This run uses the ASAP7 PDK with modified .lib files. The gates' delay, capacitance and power values were changed, so the results differ from those of the original ASAP7. The other PDK files (.lef, .gds, wire RC) are unchanged.

`config.mk`:
```
export PLATFORM = asap7
export DESIGN_NAME = dl11_uart_ctl
export DESIGN_NICKNAME = d
export VERILOG_FILES = /design/src/rtl/dl11_pkg.sv /design/src/rtl/dl11_uart_ctl_sync2.sv /design/src/rtl/dl11_uart_ctl.sv
export SDC_FILE = /design/constraint.sdc
export NUM_CORES = 1
export LEC_CHECK = 0
export BUFFER_PORTS_ARGS = -buffer_cell BUFx2_ASAP7_75t_R
export CAP_MARGIN = 20
export CORE_MARGIN = 3
export CORE_UTILIZATION = 49
export CORNER = TC
export CTS_CLUSTER_SIZE = 40
export DETAILED_ROUTE_END_ITERATION = 12
export HOLD_SLACK_MARGIN = 15.0
export PLACE_DENSITY = 0.77
export SYNTH_ARGS = -nofsm -noshare
export SYNTH_HDL_FRONTEND = slang
export SYNTH_SLANG_ARGS = --single-unit
export TC_NLDM_LIB_FILES = /design/modified/asap7sc7p5t_AO_RVT_TT_nldm_211120.lib /design/modified/asap7sc7p5t_INVBUF_RVT_TT_nldm_220122.lib /design/modified/asap7sc7p5t_OA_RVT_TT_nldm_211120.lib /design/modified/asap7sc7p5t_SIMPLE_RVT_TT_nldm_211120.lib /design/modified/asap7sc7p5t_SEQ_RVT_TT_nldm_220123.lib
```
`constraint.sdc`:
```
# times in ps, capacitances in fF
create_clock -name clk -period 300 [get_ports clk]
set_input_delay 15 -clock clk [delete_from_list [all_inputs] [get_ports clk]]
set_output_delay 15 -clock clk [all_outputs]
set_load 5 [all_outputs]
```
`src/rtl/dl11_pkg.sv`:
```
// Shared definitions for the DL11 console controller: register offsets,
// CSR bit positions and the transmit/receive sequencer state encodings.
package dl11_pkg;

    localparam logic [1:0] ADDR_RCSR = 2'd0;
    localparam logic [1:0] ADDR_RBUF = 2'd1;
    localparam logic [1:0] ADDR_XCSR = 2'd2;
    localparam logic [1:0] ADDR_XBUF = 2'd3;

    localparam int BIT_DONE  = 7;
    localparam int BIT_READY = 7;
    localparam int BIT_IE    = 6;
    localparam int BIT_ERR   = 15;
    localparam int BIT_OVR   = 14;

    typedef enum logic [1:0] {
        T_IDLE = 2'd0,
        T_REQ  = 2'd1,
        T_REL  = 2'd2,
        T_BUSY = 2'd3
    } tx_state_t;

    typedef enum logic [1:0] {
        R_IDLE = 2'd0,
        R_REQ  = 2'd1,
        R_REL  = 2'd2
    } rx_state_t;

    // Builds a CSR read word from its status flag and interrupt enable.
    function automatic logic [15:0] csr_word(input logic flag, input logic ie);
        logic [15:0] w;
        w = 16'h0000;
        w[BIT_DONE] = flag;
        w[BIT_IE]   = ie;
        return w;
    endfunction

endpackage

```
`src/rtl/dl11_uart_ctl_sync2.sv`:
```
// Two-flop synchroniser for one uart status/ack line. RESET_VAL lets idle-high
// status lines come out of reset already reading their idle value.
module dl11_uart_ctl_sync2 #(
    parameter logic RESET_VAL = 1'b0
) (
    input  logic clk,
    input  logic reset,
    input  logic d,
    output logic q
);

    logic meta;

    // Two flops in series; the second feeds the controller logic.
    always_ff @(posedge clk) begin
        if (reset) begin
            meta <= RESET_VAL;
            q    <= RESET_VAL;
        end else begin
            meta <= d;
            q    <= meta;
        end
    end

endmodule

```
`src/rtl/dl11_uart_ctl.sv`:
```
// DL11-style console controller: generates the uart clocks, sequences the
// uart load/unload four-phase handshakes and exposes RCSR/RBUF/XCSR/XBUF.
//
// Handshake: ld_tx_req / uld_rx_req rise and stay high until the synchronised
// ack is seen high, then fall; the controller then waits for the synchronised
// ack to fall before the next request. No request is raised while ack is high.
module dl11_uart_ctl
    import dl11_pkg::*;
#(
    parameter int RXCLK_HALF  = 163,
    parameter int TXCLK_RATIO = 16
) (
    input  logic        clk,
    input  logic        reset,
    input  logic [1:0]  bus_addr,
    input  logic        bus_rd,
    input  logic        bus_wr,
    input  logic [15:0] bus_data_in,
    output logic [15:0] bus_data_out,
    output logic        rx_irq,
    output logic        tx_irq,
    output logic        rxclk,
    output logic        txclk,
    output logic        ld_tx_req,
    input  logic        ld_tx_ack,
    output logic [7:0]  tx_data,
    output logic        tx_enable,
    input  logic        tx_empty,
    output logic        uld_rx_req,
    input  logic        uld_rx_ack,
    input  logic [7:0]  rx_data,
    output logic        rx_enable,
    input  logic        rx_empty
);

    localparam logic [8:0] RX_LAST = 9'(RXCLK_HALF - 1);
    localparam logic [7:0] TX_LAST = 8'(TXCLK_RATIO / 2 - 1);

    logic [8:0] rx_cnt;
    logic [7:0] tx_div;

    logic ld_tx_ack_s, tx_empty_s, uld_rx_ack_s, rx_empty_s;

    tx_state_t tx_state;
    rx_state_t rx_state;
    logic      tx_seen_busy;

    logic       ready, tie;
    logic       done, rie;
    logic       rbuf_err, rbuf_ovr;
    logic [7:0] rbuf_data;

    logic xbuf_wr, rbuf_rd;
    logic unused_bus_bits;

    assign xbuf_wr         = bus_wr && (bus_addr == ADDR_XBUF);
    assign rbuf_rd         = bus_rd && (bus_addr == ADDR_RBUF);
    assign unused_bus_bits = ^{bus_data_in[15:8]};

    dl11_uart_ctl_sync2 #(.RESET_VAL(1'b0)) u_sync_ld_ack (
        .clk(clk), .reset(reset), .d(ld_tx_ack), .q(ld_tx_ack_s));
    dl11_uart_ctl_sync2 #(.RESET_VAL(1'b1)) u_sync_tx_empty (
        .clk(clk), .reset(reset), .d(tx_empty), .q(tx_empty_s));
    dl11_uart_ctl_sync2 #(.RESET_VAL(1'b0)) u_sync_uld_ack (
        .clk(clk), .reset(reset), .d(uld_rx_ack), .q(uld_rx_ack_s));
    dl11_uart_ctl_sync2 #(.RESET_VAL(1'b1)) u_sync_rx_empty (
        .clk(clk), .reset(reset), .d(rx_empty), .q(rx_empty_s));

    // Baud clock divider: rxclk is 16x baud, txclk divides rxclk rising edges.
    always_ff @(posedge clk) begin
        if (reset) begin
            rx_cnt <= 9'd0;
            tx_div <= 8'd0;
            rxclk  <= 1'b0;
            txclk  <= 1'b0;
        end else if (rx_cnt == RX_LAST) begin
            rx_cnt <= 9'd0;
            rxclk  <= ~rxclk;
            if (!rxclk) begin
                if (tx_div == TX_LAST) begin
                    tx_div <= 8'd0;
                    txclk  <= ~txclk;
                end else begin
                    tx_div <= tx_div + 8'd1;
                end
            end
        end else begin
            rx_cnt <= rx_cnt + 9'd1;
        end
    end

    // Transmit sequencer: load one byte into the uart and wait for it to drain.
    always_ff @(posedge clk) begin
        if (reset) begin
            tx_state     <= T_IDLE;
            ld_tx_req    <= 1'b0;
            tx_data      <= 8'h00;
            ready        <= 1'b1;
            tx_seen_busy <= 1'b0;
        end else begin
            case (tx_state)
                T_IDLE: begin
                    if (xbuf_wr && ready) begin
                        tx_data   <= bus_data_in[7:0];
                        ready     <= 1'b0;
                        ld_tx_req <= 1'b1;
                        tx_state  <= T_REQ;
                    end
                end
                T_REQ: begin
                    if (ld_tx_ack_s) begin
                        ld_tx_req <= 1'b0;
                        tx_state  <= T_REL;
                    end
                end
                T_REL: begin
                    if (!ld_tx_ack_s) begin
                        tx_seen_busy <= 1'b0;
                        tx_state     <= T_BUSY;
                    end
                end
                T_BUSY: begin
                    // The character is out once tx_empty has gone low then high.
                    if (!tx_empty_s) begin
                        tx_seen_busy <= 1'b1;
                    end else if (tx_seen_busy) begin
                        ready    <= 1'b1;
                        tx_state <= T_IDLE;
                    end
                end
                default: tx_state <= T_IDLE;
            endcase
        end
    end

    // Receive sequencer and RBUF/DONE: unload each byte, flag overruns.
    always_ff @(posedge clk) begin
        if (reset) begin
            rx_state   <= R_IDLE;
            uld_rx_req <= 1'b0;
            done       <= 1'b0;
            rbuf_data  <= 8'h00;
            rbuf_err   <= 1'b0;
            rbuf_ovr   <= 1'b0;
        end else begin
            if (rbuf_rd) begin
                done <= 1'b0;
            end
            case (rx_state)
                R_IDLE: begin
                    if (!rx_empty_s) begin
                        uld_rx_req <= 1'b1;
                        rx_state   <= R_REQ;
                    end
                end
                R_REQ: begin
                    if (uld_rx_ack_s) begin
                        // A capture overrides a same-cycle RBUF read clear.
                        rbuf_data  <= rx_data;
                        rbuf_err   <= done;
                        rbuf_ovr   <= done;
                        done       <= 1'b1;
                        uld_rx_req <= 1'b0;
                        rx_state   <= R_REL;
                    end
                end
                R_REL: begin
                    if (!uld_rx_ack_s && rx_empty_s) begin
                        rx_state <= R_IDLE;
                    end
                end
                default: rx_state <= R_IDLE;
            endcase
        end
    end

    // Interrupt enable bits written through the CSRs.
    always_ff @(posedge clk) begin
        if (reset) begin
            rie <= 1'b0;
            tie <= 1'b0;
        end else if (bus_wr) begin
            if (bus_addr == ADDR_RCSR) rie <= bus_data_in[BIT_IE];
            if (bus_addr == ADDR_XCSR) tie <= bus_data_in[BIT_IE];
        end
    end

    // Registered interrupt requests and uart enables.
    always_ff @(posedge clk) begin
        if (reset) begin
            rx_irq    <= 1'b0;
            tx_irq    <= 1'b0;
            tx_enable <= 1'b0;
            rx_enable <= 1'b0;
        end else begin
            rx_irq    <= done & rie;
            tx_irq    <= ready & tie;
            tx_enable <= 1'b1;
            rx_enable <= 1'b1;
        end
    end

    // Register read mux.
    always_comb begin
        bus_data_out = 16'h0000;
        case (bus_addr)
            ADDR_RCSR: bus_data_out = csr_word(done, rie);
            ADDR_RBUF: bus_data_out = {rbuf_err, rbuf_ovr, 6'b000000, rbuf_data};
            ADDR_XCSR: bus_data_out = csr_word(ready, tie);
            default:   bus_data_out = 16'h0000;
        endcase
    end

endmodule

```
`asap7_excerpts/config.mk`:
```
# Excerpt of asap7/config.mk
# The design's config.mk overrides what is set with ?=.
export DONT_USE_CELLS          = *x1p*_ASAP7* *xp*_ASAP7*
export DONT_USE_CELLS          += SDF* ICG*
export IO_PLACER_H             ?= M4
export IO_PLACER_V             ?= M5
export MIN_ROUTING_LAYER       ?= M2
export MIN_CLK_ROUTING_LAYER   ?= M4
export MAX_ROUTING_LAYER       ?= M7
```
`asap7_excerpts/tech.lef`:
```
# Excerpt of asap7/lef/asap7_tech_1x_201209.lef
LAYER M2
  TYPE ROUTING ;
  DIRECTION HORIZONTAL ;
  WIDTH 0.018 ;
  PITCH 0.045 0.036 ;
END M2
LAYER M3
  TYPE ROUTING ;
  DIRECTION VERTICAL ;
  PITCH 0.036 ;
  WIDTH 0.018 ;
END M3
LAYER M4
  TYPE ROUTING ;
  DIRECTION HORIZONTAL ;
  PITCH 0.048 ;
  WIDTH 0.024 ;
END M4
LAYER M5
  TYPE ROUTING ;
  DIRECTION VERTICAL ;
  PITCH 0.048 ;
  WIDTH 0.024 ;
END M5
LAYER M6
  TYPE ROUTING ;
  DIRECTION HORIZONTAL ;
  PITCH 0.064 ;
  WIDTH 0.032 ;
END M6
LAYER M7
  TYPE ROUTING ;
  DIRECTION VERTICAL ;
  PITCH 0.064 ;
  WIDTH 0.032 ;
  TYPE ROUTING ;
  DIRECTION VERTICAL ;
END M7
# Excerpt of asap7/lef/asap7sc7p5t_28_R_1x_220121a.lef
SITE asap7sc7p5t
  CLASS CORE ;
  SIZE 0.054 BY 0.270 ;
END asap7sc7p5t
```
`asap7_excerpts/setRC.tcl`:
```
# Excerpt of asap7/setRC.tcl
# Resistance in kohm and capacitance in fF, per um of wire. Final timing uses extracted values instead.
set_layer_rc -layer M2 -resistance 4.62311E-02 -capacitance 1.84542E-01
set_layer_rc -layer M3 -resistance 3.63251E-02 -capacitance 1.53955E-01
set_layer_rc -layer M4 -resistance 2.03083E-02 -capacitance 1.89434E-01
set_layer_rc -layer M5 -resistance 1.93005E-02 -capacitance 1.71593E-01
set_layer_rc -layer M6 -resistance 1.18619E-02 -capacitance 1.76146E-01
set_layer_rc -layer M7 -resistance 1.25311E-02 -capacitance 1.47030E-01
set_wire_rc -signal -resistance 3.23151E-02 -capacitance 1.73323E-01
set_wire_rc -clock -resistance 5.13971E-02 -capacitance 1.44549E-01
```
`asap7_excerpts/modified/cells.lib`:
```
/* modified .lib (not the original values) */
/* An excerpt, not the whole library; the values are the modified ones that the flow read. It holds,
   for a selection of cell families, the type with the most total area after synthesis of the first
   run. It also covers part of the worst setup path after layout of the first run. Some of that
   path's arcs have their delay table, with only the index points near the path's slews and loads.
   Of an arc's conditions, only those that set its delay on the path are kept. The other tables are
   samples, cut to their first index points. Units and nominal conditions, the same in each file,
   are given once. Other cells, attributes and tables are omitted. */
/* /design/modified/asap7sc7p5t_AO_RVT_TT_nldm_211120.lib (modified) */
library (asap7sc7p5t_AO_RVT_TT_nldm_211120) {
  delay_model : table_lookup;
  capacitive_load_unit (1,ff);
  leakage_power_unit : "1pW";
  time_unit : "1ps";
  voltage_unit : "1V";
  nom_voltage : 0.7;
  lu_table_template (delay_template_7x7_x1) {
    variable_1 : input_net_transition;
    variable_2 : total_output_net_capacitance;
  }
  cell (AO21x1_ASAP7_75t_R) {
    area : 0.08748;
    leakage_power () {
      value : 228.106;
    }
    pin (Y) {
      direction : output;
      function : "(A1 * A2) + (B)";
      max_capacitance : 46.08;
      timing () {
        related_pin : "A1";
        timing_sense : positive_unate;
        timing_type : combinational;
        cell_rise (delay_template_7x7_x1) {
          index_1 ("5, 10");
          index_2 ("0.72, 1.44");
          values ( \
            "20.6991, 24.7617", \
            "22.0744, 26.1352" \
          );
        }
      }
    }
    pin (A1) {
      direction : input;
      capacitance : 0.606067;
      rise_capacitance : 0.606067;
      fall_capacitance : 0.596752;
    }
    pin (A2) {
      direction : input;
      capacitance : 0.621322;
      rise_capacitance : 0.621322;
      fall_capacitance : 0.620875;
    }
    pin (B) {
      direction : input;
      capacitance : 0.622103;
      rise_capacitance : 0.615316;
      fall_capacitance : 0.622103;
    }
  }
}
/* /design/modified/asap7sc7p5t_INVBUF_RVT_TT_nldm_220122.lib (modified) */
library (asap7sc7p5t_INVBUF_RVT_TT_nldm_211120) {
  lu_table_template (delay_template_7x7_x1) {
    variable_1 : input_net_transition;
    variable_2 : total_output_net_capacitance;
  }
  cell (BUFx2_ASAP7_75t_R) {
    area : 0.0729;
    leakage_power () {
      value : 246.931;
    }
    pin (Y) {
      direction : output;
      function : "A";
      max_capacitance : 92.16;
      timing () {
        related_pin : "A";
        timing_sense : positive_unate;
        timing_type : combinational;
        cell_rise (delay_template_7x7_x1) {
          index_1 ("5, 10, 20");
          index_2 ("1.44, 2.88, 5.76");
          values ( \
            "20.3955, 24.3887, 31.5844", \
            "22.5365, 26.4457, 33.7733", \
            "26.4272, 30.3628, 37.5268" \
          );
        }
      }
    }
    pin (A) {
      direction : input;
      capacitance : 0.496879;
      rise_capacitance : 0.496879;
      fall_capacitance : 0.496834;
    }
  }
  cell (INVx1_ASAP7_75t_R) {
    area : 0.04374;
    leakage_power () {
      value : 67.018;
    }
    pin (Y) {
      direction : output;
      function : "!A";
      max_capacitance : 46.08;
      timing () {
        related_pin : "A";
        timing_sense : negative_unate;
        timing_type : combinational;
        cell_rise (delay_template_7x7_x1) {
          index_1 ("5, 10");
          index_2 ("0.72, 1.44");
          values ( \
            "6.56179, 9.34919", \
            "8.26439, 11.0351" \
          );
        }
      }
    }
    pin (A) {
      direction : input;
      capacitance : 0.675722;
      rise_capacitance : 0.675722;
      fall_capacitance : 0.675415;
    }
  }
}
/* /design/modified/asap7sc7p5t_OA_RVT_TT_nldm_211120.lib (modified) */
library (asap7sc7p5t_OA_RVT_TT_nldm_211120) {
  lu_table_template (delay_template_7x7_x1) {
    variable_1 : input_net_transition;
    variable_2 : total_output_net_capacitance;
  }
  power_lut_template (power_template_7x7_x1) {
    variable_1 : input_transition_time;
    variable_2 : total_output_net_capacitance;
  }
  cell (OA211x2_ASAP7_75t_R) {
    area : 0.11664;
    leakage_power () {
      value : 196.473;
    }
    pin (Y) {
      direction : output;
      function : "(A1 * B * C) + (A2 * B * C)";
      max_capacitance : 92.16;
      timing () {
        related_pin : "A1";
        timing_sense : positive_unate;
        timing_type : combinational;
        cell_rise (delay_template_7x7_x1) {
          index_1 ("5, 10, 20");
          index_2 ("1.44, 2.88");
          values ( \
            "42.4602, 49.2175", \
            "44.7344, 51.5002", \
            "49.7298, 56.4712" \
          );
        }
      }
      internal_power () {
        related_pin : "C";
        when : "(!A1 * A2 * B)";
        rise_power (power_template_7x7_x1) {
          index_1 ("5, 10, 20");
          index_2 ("1.44, 2.88");
          values ( \
            "0.218941, 0.226133", \
            "0.216648, 0.224002", \
            "0.215015, 0.221804" \
          );
        }
      }
    }
    pin (A1) {
      direction : input;
      capacitance : 0.522258;
      rise_capacitance : 0.516942;
      fall_capacitance : 0.522258;
    }
    pin (A2) {
      direction : input;
      capacitance : 0.553092;
      rise_capacitance : 0.552817;
      fall_capacitance : 0.553092;
    }
    pin (B) {
      direction : input;
      capacitance : 0.421379;
      rise_capacitance : 0.421379;
      fall_capacitance : 0.414677;
    }
    pin (C) {
      direction : input;
      capacitance : 0.432766;
      rise_capacitance : 0.432766;
      fall_capacitance : 0.423566;
    }
  }
}
/* /design/modified/asap7sc7p5t_SIMPLE_RVT_TT_nldm_211120.lib (modified) */
library (asap7sc7p5t_SIMPLE_RVT_TT_nldm_211120) {
  lu_table_template (delay_template_7x7_x1) {
    variable_1 : input_net_transition;
    variable_2 : total_output_net_capacitance;
  }
  power_lut_template (power_template_7x7_x1) {
    variable_1 : input_transition_time;
    variable_2 : total_output_net_capacitance;
  }
  cell (AND2x2_ASAP7_75t_R) {
    area : 0.08748;
    leakage_power () {
      value : 160.271;
    }
    pin (Y) {
      direction : output;
      function : "(A * B)";
      max_capacitance : 92.16;
    }
    pin (A) {
      direction : input;
      capacitance : 0.570325;
      rise_capacitance : 0.570325;
      fall_capacitance : 0.554722;
    }
    pin (B) {
      direction : input;
      capacitance : 0.62106;
      rise_capacitance : 0.620709;
      fall_capacitance : 0.62106;
    }
  }
  cell (AND2x4_ASAP7_75t_R) {
    area : 0.1458;
    pin (Y) {
      direction : output;
      function : "(A * B)";
      max_capacitance : 184.32;
      timing () {
        related_pin : "B";
        timing_sense : positive_unate;
        timing_type : combinational;
        cell_rise (delay_template_7x7_x1) {
          index_1 ("10, 20");
          index_2 ("2.88, 5.76, 11.52");
          values ( \
            "29.4612, 34.6883, 43.8591", \
            "34.1306, 39.3444, 48.5138" \
          );
        }
      }
    }
    pin (A) {
      direction : input;
      capacitance : 1.20693;
      rise_capacitance : 1.20693;
      fall_capacitance : 1.18017;
    }
    pin (B) {
      direction : input;
      capacitance : 1.16397;
      rise_capacitance : 1.16283;
      fall_capacitance : 1.16397;
    }
  }
  cell (NAND2x1_ASAP7_75t_R) {
    area : 0.08748;
    leakage_power () {
      value : 156.013;
    }
    pin (Y) {
      direction : output;
      function : "(!A) + (!B)";
      max_capacitance : 46.08;
      timing () {
        related_pin : "A";
        timing_sense : negative_unate;
        timing_type : combinational;
        cell_rise (delay_template_7x7_x1) {
          index_1 ("5, 10, 20");
          index_2 ("0.72, 1.44, 2.88");
          values ( \
            "11.1035, 14.2752, 20.4614", \
            "12.939, 16.2148, 22.3803", \
            "16.8532, 20.0673, 26.3093" \
          );
        }
      }
      internal_power () {
        related_pin : "B";
        rise_power (power_template_7x7_x1) {
          index_1 ("5, 10");
          index_2 ("0.72, 1.44, 2.88");
          values ( \
            "0.224918, 0.233865, 0.241112", \
            "0.21607, 0.22308, 0.231188" \
          );
        }
      }
    }
    pin (A) {
      direction : input;
      capacitance : 0.950576;
      rise_capacitance : 0.950576;
      fall_capacitance : 0.915812;
    }
    pin (B) {
      direction : input;
      capacitance : 0.950718;
      rise_capacitance : 0.949289;
      fall_capacitance : 0.950718;
    }
  }
  cell (NOR2x1_ASAP7_75t_R) {
    area : 0.08748;
    leakage_power () {
      value : 170.691;
    }
    pin (Y) {
      direction : output;
      function : "(!A * !B)";
      max_capacitance : 46.08;
      timing () {
        related_pin : "A";
        timing_sense : negative_unate;
        timing_type : combinational;
        cell_rise (delay_template_7x7_x1) {
          index_1 ("5, 10");
          index_2 ("0.72, 1.44");
          values ( \
            "13.6743, 17.808", \
            "15.8897, 20.056" \
          );
        }
      }
    }
    pin (A) {
      direction : input;
      capacitance : 1.30177;
      rise_capacitance : 1.25287;
      fall_capacitance : 1.30177;
    }
    pin (B) {
      direction : input;
      capacitance : 1.32233;
      rise_capacitance : 1.32233;
      fall_capacitance : 1.31912;
    }
  }
  cell (OR3x1_ASAP7_75t_R) {
    area : 0.08748;
    leakage_power () {
      value : 125.459;
    }
    pin (Y) {
      direction : output;
      function : "(A) + (B) + (C)";
      max_capacitance : 46.08;
    }
    pin (A) {
      direction : input;
      capacitance : 0.573764;
      rise_capacitance : 0.573764;
      fall_capacitance : 0.57173;
    }
    pin (B) {
      direction : input;
      capacitance : 0.53647;
      rise_capacitance : 0.525491;
      fall_capacitance : 0.53647;
    }
    pin (C) {
      direction : input;
      capacitance : 0.536748;
      rise_capacitance : 0.524744;
      fall_capacitance : 0.536748;
    }
  }
  cell (OR5x1_ASAP7_75t_R) {
    area : 0.11664;
    pin (Y) {
      direction : output;
      function : "(A) + (B) + (C) + (D) + (E)";
      max_capacitance : 46.08;
      timing () {
        related_pin : "E";
        timing_sense : positive_unate;
        timing_type : combinational;
        cell_fall (delay_template_7x7_x1) {
          index_1 ("40, 80");
          index_2 ("2.88, 5.76, 11.52");
          values ( \
            "88.2022, 104.685, 133.212", \
            "95.1976, 111.832, 140.476" \
          );
        }
      }
    }
    pin (A) {
      direction : input;
      capacitance : 0.501161;
      rise_capacitance : 0.501161;
      fall_capacitance : 0.499838;
    }
    pin (B) {
      direction : input;
      capacitance : 0.455577;
      rise_capacitance : 0.444411;
      fall_capacitance : 0.455577;
    }
    pin (C) {
      direction : input;
      capacitance : 0.453966;
      rise_capacitance : 0.44248;
      fall_capacitance : 0.453966;
    }
    pin (D) {
      direction : input;
      capacitance : 0.454577;
      rise_capacitance : 0.44333;
      fall_capacitance : 0.454577;
    }
    pin (E) {
      direction : input;
      capacitance : 0.490766;
      rise_capacitance : 0.478704;
      fall_capacitance : 0.490766;
    }
  }
  cell (TIELOx1_ASAP7_75t_R) {
    area : 0.04374;
    leakage_power () {
      value : 2.11916;
    }
    pin (L) {
      direction : output;
      function : "0";
    }
  }
  cell (XNOR2x2_ASAP7_75t_R) {
    area : 0.16038;
    leakage_power () {
      value : 326.421;
    }
    pin (Y) {
      direction : output;
      function : "(A * B) + (!A * !B)";
      max_capacitance : 92.16;
      timing () {
        related_pin : "B";
        timing_sense : negative_unate;
        timing_type : combinational;
        when : "!A";
        cell_rise (delay_template_7x7_x1) {
          index_1 ("20, 40");
          index_2 ("1.44, 2.88");
          values ( \
            "37.9578, 41.7918", \
            "43.696, 47.5266" \
          );
        }
      }
    }
    pin (A) {
      direction : input;
      capacitance : 1.06019;
      rise_capacitance : 1.05555;
      fall_capacitance : 1.06019;
    }
    pin (B) {
      direction : input;
      capacitance : 1.02498;
      rise_capacitance : 1.02498;
      fall_capacitance : 0.910989;
    }
  }
}
/* /design/modified/asap7sc7p5t_SEQ_RVT_TT_nldm_220123.lib (modified) */
library (asap7sc7p5t_SEQ_RVT_TT_nldm_220123) {
  lu_table_template (delay_template_7x7) {
    variable_1 : input_net_transition;
    variable_2 : total_output_net_capacitance;
  }
  power_lut_template (passive_power_template_7x1) {
    variable_1 : input_transition_time;
  }
  cell (DFFHQNx1_ASAP7_75t_R) {
    area : 0.2916;
    leakage_power () {
      value : 229.737;
    }
    pin (QN) {
      direction : output;
      function : "IQN";
      max_capacitance : 46.08;
      timing () {
        related_pin : "CLK";
        timing_sense : non_unate;
        timing_type : rising_edge;
        cell_fall (delay_template_7x7) {
          index_1 ("40, 80, 160");
          index_2 ("2.88, 5.76, 11.52");
          values ( \
            "80.0194, 94.3161, 118.062", \
            "88.9217, 103.227, 126.963", \
            "100.917, 115.223, 138.977" \
          );
        }
      }
    }
    pin (CLK) {
      direction : input;
      capacitance : 0.602915;
      rise_capacitance : 0.602573;
      fall_capacitance : 0.602915;
      internal_power () {
        when : "(!D * !QN)";
        fall_power (passive_power_template_7x1) {
          index_1 ("5, 10, 20");
          values ( \
            "0.470546, 0.467732, 0.462895" \
          );
        }
      }
    }
    pin (D) {
      direction : input;
      capacitance : 0.709704;
      rise_capacitance : 0.709704;
      fall_capacitance : 0.705747;
    }
    ff (IQN,IQNN) {
      clocked_on : "CLK";
      next_state : "!D";
    }
  }
}
```
# results with the modified .lib
**Cells and area after synthesis of the first run, for the excerpt's cell types**

Cells by type:

| cell type | count | area (µm²) |
|---|---|---|
| DFFHQNx1 | 58 | 16.913 |
| OA211x2 | 23 | 2.683 |
| NAND2x1 | 29 | 2.537 |
| INVx1 | 41 | 1.793 |
| AO21x1 | 17 | 1.487 |
| NOR2x1 | 16 | 1.400 |
| BUFx2 | 17 | 1.239 |
| AND2x2 | 13 | 1.137 |
| OR3x1 | 8 | 0.700 |
| OR5x1 | 5 | 0.583 |
| XNOR2x2 | 2 | 0.321 |
| AND2x4 | 2 | 0.292 |
| TIELOx1 | 1 | 0.044 |
| types not in the excerpt (18) | 56 | 6.488 |
| total | 288 | 37.616 |

**Slew, load and delay along the final worst setup path of the first run**

Extracted parasitics: loads include the wires, and delays are computed at the effective capacitance, not at the whole load.

- Kind: register to register
- Launch clock arrival: 74.8 ps

Arcs:

| cell type | pins | edges | wire delay to the input (ps) | input slew (ps) | output load (fF) | cell delay (ps) | arrival at the output (ps) |
|---|---|---|---|---|---|---|---|
| DFFHQNx1 | CLK -> QN | rise -> fall | 0.0 | 40.6 | 3.46 | 82.9 | 157.8 |
| OR5x1 | E -> Y | fall -> fall | 0.2 | 45.4 | 3.03 | 89.9 | 247.8 |
| OR4x1 | A -> Y | fall -> fall | 0.4 | 46.6 | 1.80 | 66.3 | 314.6 |
| XNOR2x2 | B -> Y | fall -> rise | 0.2 | 31.2 | 1.42 | 41.1 | 355.9 |
| AND2x4 | B -> Y | rise -> rise | 0.2 | 14.6 | 0.92 | 28.1 | 384.1 |

- Arrival time: 384.2 ps
- Required time: 366.3 ps
- Slack: -17.9 ps

# results with the modified .lib
==> out/results.txt, run 1 <==
Final ANT Viol Nets - 0
Primary FF master, synth - DFFHQNx1_ASAP7_75t_R
Synth Cell Area - 37.6 um2
fraction of final layout cells with drive strength greater than 1 - 50.6%
maximum number of pins on one net before global-route repair - 26
TritonCTS Sinks - 58
Clk pin slew, worst setup/hold paths - 41 ps
Worst setup startpoint - rx_cnt[4]
starting density of the core - 51.7%
violated checks - setup timing
share of synthesized area occupied by flip-flops and latches - 45.0%
I/O pin count - 66
post-route DRC violation count - 0
maximum operating frequency - 3150 MHz
Place WS - -20.2 ps
endpoint of the worst-slack reg-to-reg timing path - rx_cnt[8]
distinct cell type count of the synthesized netlist - 31
FFs w/ async S/R, synth - 0%
number of diodes - 0
post-route design area - 50.6 um2
DP HPWL - 587 um
result of the run - complete, but fails checks
placer congestion estimate - 0.508
master of the slowest instance on the critical path - OR5x1_ASAP7_75t_R
Iter 0 DRT Violations - 38
core box area - 72.8 um2
unrepaired setup endpoints after global routing - true
TritonCTS clock tree - done
# port buffers - 51
number of violations of the max-capacitance limit - 0
final number of max-transition violations - 0
endpoint required time on the critical path - 366 ps
clock share of power - 38.5%
DRT Wirelength - 820 um
htree depth - 3
Min Clock Period, post-route - 318 ps
Yosys warning count - 1
final hold violation count - 0
fin worst setup slack - -17.9 ps
Worst Setup Start Kind - register
via count of the first global-routing pass - 2766
Syn Area/Cell - 0.131 um2
Placement Cell Area - 44.8 um2
path depth of the worst reg2reg path - 4
worst hold path type - in -> reg
register bit count reported by yosys - 58
Critical path destination - rx_cnt[8]
origin of the critical flop-to-flop path - rx_cnt[4]
hold_ws - 23.5 ps
critical setup path kind - reg -> reg
leftover overflow at the end of global routing - 0
area share of the largest cell type after synthesis - 45.0%
r2r setup slk - -18 ps
maximum clock path buffer count - 2
worst rel slew slack - 73.0%
startpoint of the tightest hold check path - ld_tx_ack
clock latency of the later-clocked register in the worst-skew pair - 76 ps
Layout area overhead - 34.5%
clk root buf - BUFx2_ASAP7_75t_R
die outline width - 14.8 um
library cell with the highest instance count after synthesis - DFFHQNx1_ASAP7_75t_R
Combinational Power Share - 15.6%
Die Outline Area - 218 um2
highest fanout seen on the critical path - 4
total power per unit cell area - 8520 nW/um2
clk_skew - 7.45 ps
fin crit share - 106%
Avg Vias per Cell - 5.91
Worst-Margin Slew - 86.3 ps
setup violators final - 15
synthesized instance count - 288
top area cells in the synthesized netlist - DFFHQNx1_ASAP7_75t_R (45%), OA211x2_ASAP7_75t_R (7.1%), NAND2x1_ASAP7_75t_R (6.7%)
Slowest Stage Delay on Critical Path - 90 ps
Synth area leader - DFFHQNx1_ASAP7_75t_R
average detailed-routed wire length per instance - 1.68 um
arrival time of the worst setup path - 384 ps
P_int - 299 uW
Psw - 132 uW
Row Count - 31
most instantiated cells after synthesis - DFFHQNx1_ASAP7_75t_R (58), INVx1_ASAP7_75t_R (41), NAND2x1_ASAP7_75t_R (29), OA211x2_ASAP7_75t_R (23)
DRT Pass-1 Iters - 4
type of destination of the critical path - register
Die H - 14.8 um
cell breakdown of the critical path - OR5x1 > OR4x1 > XNOR2x2 > AND2x4
total routing resource utilization after global routing - 4.58%
static leakage - 73.0 nW
Total Negative Setup Slacks - -134 ps
first-pass GRT wire length - 1300 um
total via count in the routed design - 2892
Util after Layout - 69.5%
clock buffers created by TritonCTS - 9
worst voltage drop across the vdd grid - 0.00213 V
Post-layout nets - 458
Switching Fraction - 30.5%
sequential cell fraction of total power - 45.9%
## through the flow
step,instances,total power [mW]
after CTS,487,0.432
final,489,0.431
after detailed placement,418,0.262
after floorplan,293,0.249
after global routing,489,0.444
after global placement,418,0.262
## sequential cells by signal, indices dropped and copies added, names as in the netlist, 2 cells and up
signal and flops:
tx_state 2, tx_data 8, rbuf_data 8, rx_state 2
rx_cnt 9, tx_div 8
## worst min-delay path by stage
stage                     endpoint  cells after the start  slack [ps]
3_5_place_dp   u_sync_uld_ack.meta                      2          49
5_1_grt        u_sync_uld_ack.meta                      5          20
3_3_place_gp   u_sync_uld_ack.meta                      2          49
6_report        u_sync_ld_ack.meta                      5          24
4_1_cts        u_sync_uld_ack.meta                      5          21
2_1_floorplan   u_sync_ld_ack.meta                      1          28
## power groups by stage
| stage | combinational [mW] | clock (mW) | sequential (mW) |
|---|---|---|---|
| detailed placement | 0.0557 | 0 | 0.207 |
| global route | 0.0710 | 0.174 | 0.198 |
| finish | 0.0674 | 0.166 | 0.198 |
| CTS | 0.0666 | 0.167 | 0.198 |
| global placement | 0.0553 | 0 | 0.206 |
| floorplan | 0.0425 | 0 | 0.206 |
## critical path: cells and delay by family, from the launching register on
kind,cells,cell delay [ps]
AND/OR/NAND/NOR,3,184
XOR/XNOR,1,41
flip-flops,1,83
## layout make-up
| class | count | area [um2] |
|---|---|---|
| inverter | 42 | 1.85 |
| clock inverter | 2 | 0.175 |
| clock buffer | 12 | 1.27 |
| fill | 384 | 22.2 |
| tap | 62 | 1.81 |
| timing repair buffer | 143 | 11.3 |
| multi-input combinational | 164 | 17.0 |
| tie | 6 | 0.262 |
| sequential | 58 | 16.9 |
## timing repair
action / 4_1_cts / 5_1_grt
setup endpoints to repair: 18 / 20
hold buffers: 48 / 0
pin swaps: 12 / 9
setup buffers: 7 / 2
gates resized for setup: 2 / 2
cloned: 0 / 0
endpoints found under the hold margin: 34 / 0
## cells in the final DEF (no fill, tap or decap), types with 3 or more instances in the layout
master / synthesis / layout
BUFx10_ASAP7_75t_R: 0 / 3
OR4x1_ASAP7_75t_R: 6 / 6
AND5x1_ASAP7_75t_R: 7 / 7
NAND2x1_ASAP7_75t_R: 29 / 29
BUFx2_ASAP7_75t_R: 17 / 106
BUFx6f_ASAP7_75t_R: 1 / 4
OR2x2_ASAP7_75t_R: 3 / 3
AOI21x1_ASAP7_75t_R: 6 / 6
OA211x2_ASAP7_75t_R: 23 / 23
AND3x1_ASAP7_75t_R: 9 / 8
INVx1_ASAP7_75t_R: 41 / 41
AO21x1_ASAP7_75t_R: 17 / 17
BUFx3_ASAP7_75t_R: 5 / 42
AND2x2_ASAP7_75t_R: 13 / 13
DFFHQNx1_ASAP7_75t_R: 58 / 58
OA21x2_ASAP7_75t_R: 6 / 6
TIELOx1_ASAP7_75t_R: 1 / 6
NOR2x1_ASAP7_75t_R: 16 / 16
OR3x1_ASAP7_75t_R: 8 / 8
OR5x1_ASAP7_75t_R: 5 / 5
## cell families after synthesis
group           Yosys count  share of synthesized area, %
other cells               1                         0.116
compound gates           57                          16.7
flops                    58                          45.0
simple gates            103                          26.7
buf+inv                  65                          9.77
xor+xnor                  4                          1.71
## metal layers
layer	GRT usage [%]	routed length, um
M2	10.3	328
M3	8.48	372
M4	1.86	84
M5	1.71	35
M6	0	0
M7	0	0
Power figures use the tool's default switching activity.
==> run 2, diff against run 1 <==
--- a/config.mk
+++ b/config.mk
@@ -6,7 +6,7 @@
 export NUM_CORES = 1
 export LEC_CHECK = 0
 export BUFFER_PORTS_ARGS = -buffer_cell BUFx2_ASAP7_75t_R
-export CAP_MARGIN = 20
+export CORE_ASPECT_RATIO = 0.7
 export CORE_MARGIN = 3
 export CORE_UTILIZATION = 49
 export CORNER = TC
# results with the modified .lib
==> run 2 against run 1 <==
Critical path depth did not move. Via count rose by 2.6%. Die area rose by 0.77%. Clock power fell by 11%. The flow still finishes with violations (setup timing). Combinational power rose by 1%. Sequential power barely moved. Critical endpoint is now tx_div[6]. Hold slack got worse by 1.6 ps. Highest routed layer unchanged. Largest power group unchanged.
==> out/results.txt, run 2 (synthesis results as in run 1) <==
result of the run - complete, but fails checks
violated checks - setup timing
Min Clock Period, post-route - 323 ps
type of destination of the critical path - register
Iter 0 DRT Violations - 114
final number of max-transition violations - 0
fraction of final layout cells with drive strength greater than 1 - 51.3%
clock share of power - 35.5%
DRT Wirelength - 847 um
average detailed-routed wire length per instance - 1.75 um
starting density of the core - 51.4%
total design power - 413 uW
TritonCTS clock tree - done
placer congestion estimate - 0.524
r2r setup slk - -23 ps
Die H - 13.3 um
htree depth - 3
maximum operating frequency - 3100 MHz
# port buffers - 51
arrival time of the worst setup path - 398 ps
total power per unit cell area - 8210 nW/um2
Switching Fraction - 34.3%
number of violations of the max-capacitance limit - 0
die outline width - 16.5 um
Avg Vias per Cell - 6.14
Combinational Power Share - 16.6%
static leakage - 71.6 nW
Placement Cell Area - 44.4 um2
Worst-Margin Slew - 79.3 ps
worst hold path type - in -> reg
WL M2 - 335 um
critical setup path kind - reg -> reg
P_int - 271 uW
maximum clock path buffer count - 2
Largest register FFs - 9
number of diodes - 0
fin crit share - 108%
Row Count - 26
Psw - 141 uW
most common cell after layout, fill and taps aside - BUFx2_ASAP7_75t_R
Die Outline Area - 220 um2
core box area - 73.2 um2
number of standard cells in the final layout excluding fillers - 483
post-route design area - 50.2 um2
filler cell count in the final layout - 345
setup violators final - 14
I/O pin count - 66
Util after Layout - 68.7%
Clk pin slew, worst setup/hold paths - 44 ps
endpoint required time on the critical path - 375 ps
total routing resource utilization after global routing - 4.71%
DRT Pass-1 Iters - 4
hold_ws - 22.0 ps
Worst Setup Start Kind - register
unrepaired setup endpoints after global routing - true
post-route DRC violation count - 0
Reg with most FFs - rx_cnt
fin worst setup slack - -22.6 ps
WL M4 - 110 um
via count of the first global-routing pass - 2766
Post-layout nets - 460
worst rel slew slack - 75.2%
first-pass GRT wire length - 1330 um
sequential cell fraction of total power - 47.9%
maximum number of pins on one net before global-route repair - 20
most frequent cells in the layout - BUFx2_ASAP7_75t_R (108), DFFHQNx1_ASAP7_75t_R (58), BUFx3_ASAP7_75t_R (42)
highest fanout seen on the critical path - 6
clock latency of the later-clocked register in the worst-skew pair - 78 ps
final hold violation count - 0
routed length on M3 - 364 um
Final ANT Viol Nets - 0
TritonCTS Sinks - 58
Register Area - 16.9 um2
clk root buf - BUFx2_ASAP7_75t_R
clock buffers created by TritonCTS - 9
total via count in the routed design - 2967
leftover overflow at the end of global routing - 0
clk_skew - 8.28 ps
Layout area overhead - 33.6%
DP HPWL - 619 um
Cell Count Post-Placement - 408
total area of multi-input combinational cells - 17.1 um2
worst voltage drop across the vdd grid - 0.00376 V
[run 2: cell types whose count changed in the layout (fill, tap and decap cells not counted), sizes merged]
cell / previous run / this run
INV: 44 / 48
BUF: 155 / 154
OA21: 6 / 7
[run 2: worst max-delay path: stages, from the launching register on]
cell and delay, ps:
DFFHQNx1_ASAP7_75t_R 79, INVx1_ASAP7_75t_R 16, OR5x2_ASAP7_75t_R 96, OR4x1_ASAP7_75t_R 65, OA211x2_ASAP7_75t_R 66
[run 2: final cells by class]
cell class / count / share of cell area, %
clock inverters: 6 / 0.958
inverters: 42 / 3.69
multi-input cells: 165 / 34.1
tie cells: 6 / 0.522
clock buffers: 10 / 1.54
repair buffers: 144 / 22.5
well taps: 52 / 3.02
flip-flops and latches: 58 / 33.7
[run 2: power groups by stage]
stage	clock network (mW)	registers (mW)	logic, mW
after floorplan	0	0.206	0.0425
after global placement	0	0.207	0.0555
after detailed placement	0	0.207	0.0560
after CTS	0.148	0.198	0.0672
after global routing	0.156	0.198	0.0716
final	0.147	0.198	0.0684
[run 2: path summary, 6_finish.rpt]
kind,from,endpoint,cells past startpoint
max,rx_cnt[2],tx_div[6],4
min,reset,rx_enable,4
min reg2reg,u_sync_tx_empty.meta,u_sync_tx_empty.q,1
max reg2reg,rx_cnt[2],tx_div[6],4
[run 2: stage by stage]
step / worst slack [ps] / TNS, ps
finish: -22.6 / -98.6
global route: -27.5 / -197
CTS: -16.8 / -85.8
detailed placement: -33.3 / -286
global placement: -24.3 / -179
floorplan: -18.8 / -35.6
[run 2: routing by layer]
layer | track usage, % | vias up | part of all wire [%]
M2 | 10.2 | 1520 | 40
M7 | 0 | - | 0
M3 | 8.41 | 180 | 43
M6 | 0 | 0 | 0
M5 | 1.63 | 0 | 4.4
M1 | - | 1232 | -
M4 | 2.90 | 35 | 13
[run 2: timing repair]
action | CTS | global route
setup endpoints to repair | 20 | 20
gates cloned | 1 | 0
hold buffers | 47 | 3
setup buffers | 6 | 3
pin swaps | 10 | 12
hold endpoints to repair | 34 | 3
gates resized for setup | 4 | 2
==> run 3, diff against run 2 <==
--- a/config.mk
+++ b/config.mk
@@ -8,12 +8,12 @@
 export BUFFER_PORTS_ARGS = -buffer_cell BUFx2_ASAP7_75t_R
 export CORE_ASPECT_RATIO = 0.7
 export CORE_MARGIN = 3
-export CORE_UTILIZATION = 49
+export CORE_UTILIZATION = 59
 export CORNER = TC
 export CTS_CLUSTER_SIZE = 40
 export DETAILED_ROUTE_END_ITERATION = 12
 export HOLD_SLACK_MARGIN = 15.0
-export PLACE_DENSITY = 0.77
+export PLACE_DENSITY = 0.87
 export SYNTH_ARGS = -nofsm -noshare
 export SYNTH_HDL_FRONTEND = slang
 export SYNTH_SLANG_ARGS = --single-unit
==> constraint.sdc (replaced) <==
# times in ps, capacitances in fF
create_clock -name clk -period 373 [get_ports clk]
set_input_delay 18.65 -clock clk [delete_from_list [all_inputs] [get_ports clk]]
set_output_delay 18.65 -clock clk [all_outputs]
set_load 5 [all_outputs]
# results with the modified .lib
==> run 3 against run 2 <==
The flow now finishes without violations. Clock power fell by 3%. Global-route usage increased by 0.23 points. Non-clock buffer count is 39 lower. Hold slack gained 0.54 ps. Sequential cell count unchanged. Register-to-register slack improved by 47 ps. Combinational power fell by 27%. Die area down 10%. Clock skew down 1.5 ps. Final area decreased by 7.0%. Sequential power fell by 19%. First-iteration DRC count fell by 25%. Critical endpoint unchanged. Largest cell class unchanged.
==> out/results.txt, run 3 (synthesis results as in run 1) <==
total routing resource utilization after global routing - 4.94%
type of destination of the critical path - register
Post-layout nets - 420
worst voltage drop across the vdd grid - 0.00493 V
worst rel slew slack - 64.9%
Final ANT Viol Nets - 0
Worst Setup Start Kind - register
maximum clock path buffer count - 2
routed length on M3 - 342 um
fin crit share - 93.5%
arrival time of the worst setup path - 408 ps
Row Count - 23
clock latency of the later-clocked register in the worst-skew pair - 78 ps
Layout area overhead - 24.2%
via count of the first global-routing pass - 2625
TritonCTS Sinks - 58
DP HPWL - 570 um
core box area - 59.0 um2
total via count in the routed design - 2830
r2r setup slk - 24 ps
clk_skew - 6.80 ps
fin worst setup slack - 24.3 ps
post-CTS setup repair buffer count - 0
hold_ws - 22.5 ps
Clk pin slew, worst setup/hold paths - 43 ps
most frequent cells in the layout - BUFx2_ASAP7_75t_R (107), DFFHQNx1_ASAP7_75t_R (58), INVx1_ASAP7_75t_R (41)
unrepaired setup endpoints after global routing - false
starting density of the core - 63.7%
number of violations of the max-capacitance limit - 0
average detailed-routed wire length per instance - 1.85 um
Die H - 12.7 um
most common cell after layout, fill and taps aside - BUFx2_ASAP7_75t_R
Iter 0 DRT Violations - 85
maximum number of pins on one net before global-route repair - 20
Largest register FFs - 9
highest fanout seen on the critical path - 9
worst hold path type - in -> reg
setup violators final - 0
critical setup path kind - reg -> reg
endpoint required time on the critical path - 433 ps
die outline width - 15.5 um
Place WS - 35.1 ps
Total Negative Setup Slacks - 0 ps
post-route DRC violation count - 0
total design power - 352 uW
Die Outline Area - 197 um2
path depth of the worst reg2reg path - 4
clk root buf - BUFx2_ASAP7_75t_R
Worst-Margin Slew - 112 ps
Avg Vias per Cell - 6.48
# port buffers - 51
leftover overflow at the end of global routing - 0
Worst setup startpoint - rx_cnt[4]
DRT Wirelength - 808 um
fraction of final layout cells with drive strength greater than 1 - 45.8%
I/O pin count - 66
first-pass GRT wire length - 1260 um
WL M2 - 322 um
final number of max-transition violations - 0
origin of the critical flop-to-flop path - rx_cnt[4]
number of diodes - 0
Critical path destination - tx_div[6]
Cell Count Post-Placement - 374
Min Clock Period, post-route - 349 ps
endpoint of the worst-slack reg-to-reg timing path - tx_div[6]
WL M4 - 96 um
htree depth - 3
TritonCTS clock tree - done
number of standard cells in the final layout excluding fillers - 437
static leakage - 58.7 nW
final hold violation count - 0
placer congestion estimate - 0.519
DRT Pass-1 Iters - 2
maximum operating frequency - 2870 MHz
Reg with most FFs - rx_cnt
result of the run - finished clean
total power per unit cell area - 7540 nW/um2
clock buffers created by TritonCTS - 9
-- run 3: final cells by class --
type,instances,area [um2]
timing repair buffer,105,7.76
sequential,58,16.9
fill,268,12.3
tap,46,1.34
tie,6,0.262
clock buffer,12,1.27
inverter,42,1.85
clock inverter,4,0.350
multi-input combinational,164,17.0
-- run 3: how the worst min path moves through the flow --
stage | startpoint | endpoint | cells after the start
detailed placement | uld_rx_ack | u_sync_uld_ack.meta | 2
finish | uld_rx_ack | u_sync_uld_ack.meta | 5
floorplan | ld_tx_ack | u_sync_ld_ack.meta | 1
global route | uld_rx_ack | u_sync_uld_ack.meta | 5
global placement | uld_rx_ack | u_sync_uld_ack.meta | 2
CTS | ld_tx_ack | u_sync_ld_ack.meta | 5
-- run 3: routing by layer --
layer / part of all wire, % / vias up / GRT usage (%)
M1: - / 1150 / -
M4: 12 / 50 / 3.17
M6: 0 / 0 / 0
M5: 5.6 / 0 / 2.25
M3: 42 / 158 / 8.46
M7: 0 / - / 0
M2: 40 / 1472 / 10.5
-- run 3: power by group --
part	internal, mW	switching (mW)	total, mW	leakage, nW
Clock	0.0600	0.0822	0.142	3.31
Combinational	0.0249	0.0249	0.0498	42.5
Sequential	0.155	0.00506	0.160	12.8
-- run 3: timing repair --
item                       4_1_cts  5_1_grt
hold endpoints to repair        30        0
hold buffers                    47        0
resized for setup                0        0
setup endpoints to repair        0        0
-- run 3: worst max-delay path, stage by stage, from the launching register on --
cell                  delay [ps]
DFFHQNx1_ASAP7_75t_R          87
AND2x4_ASAP7_75t_R            42
AND5x2_ASAP7_75t_R            80
AND5x2_ASAP7_75t_R            70
OA211x2_ASAP7_75t_R           49
-- run 3: per-stage QoR --
step	cell area [um2]	util [%]
finish	46.7	79.2
global route	46.7	79.2
CTS	46.7	79.2
detailed placement	41.7	70.6
global placement	41.7	70.6
floorplan	37.8	-
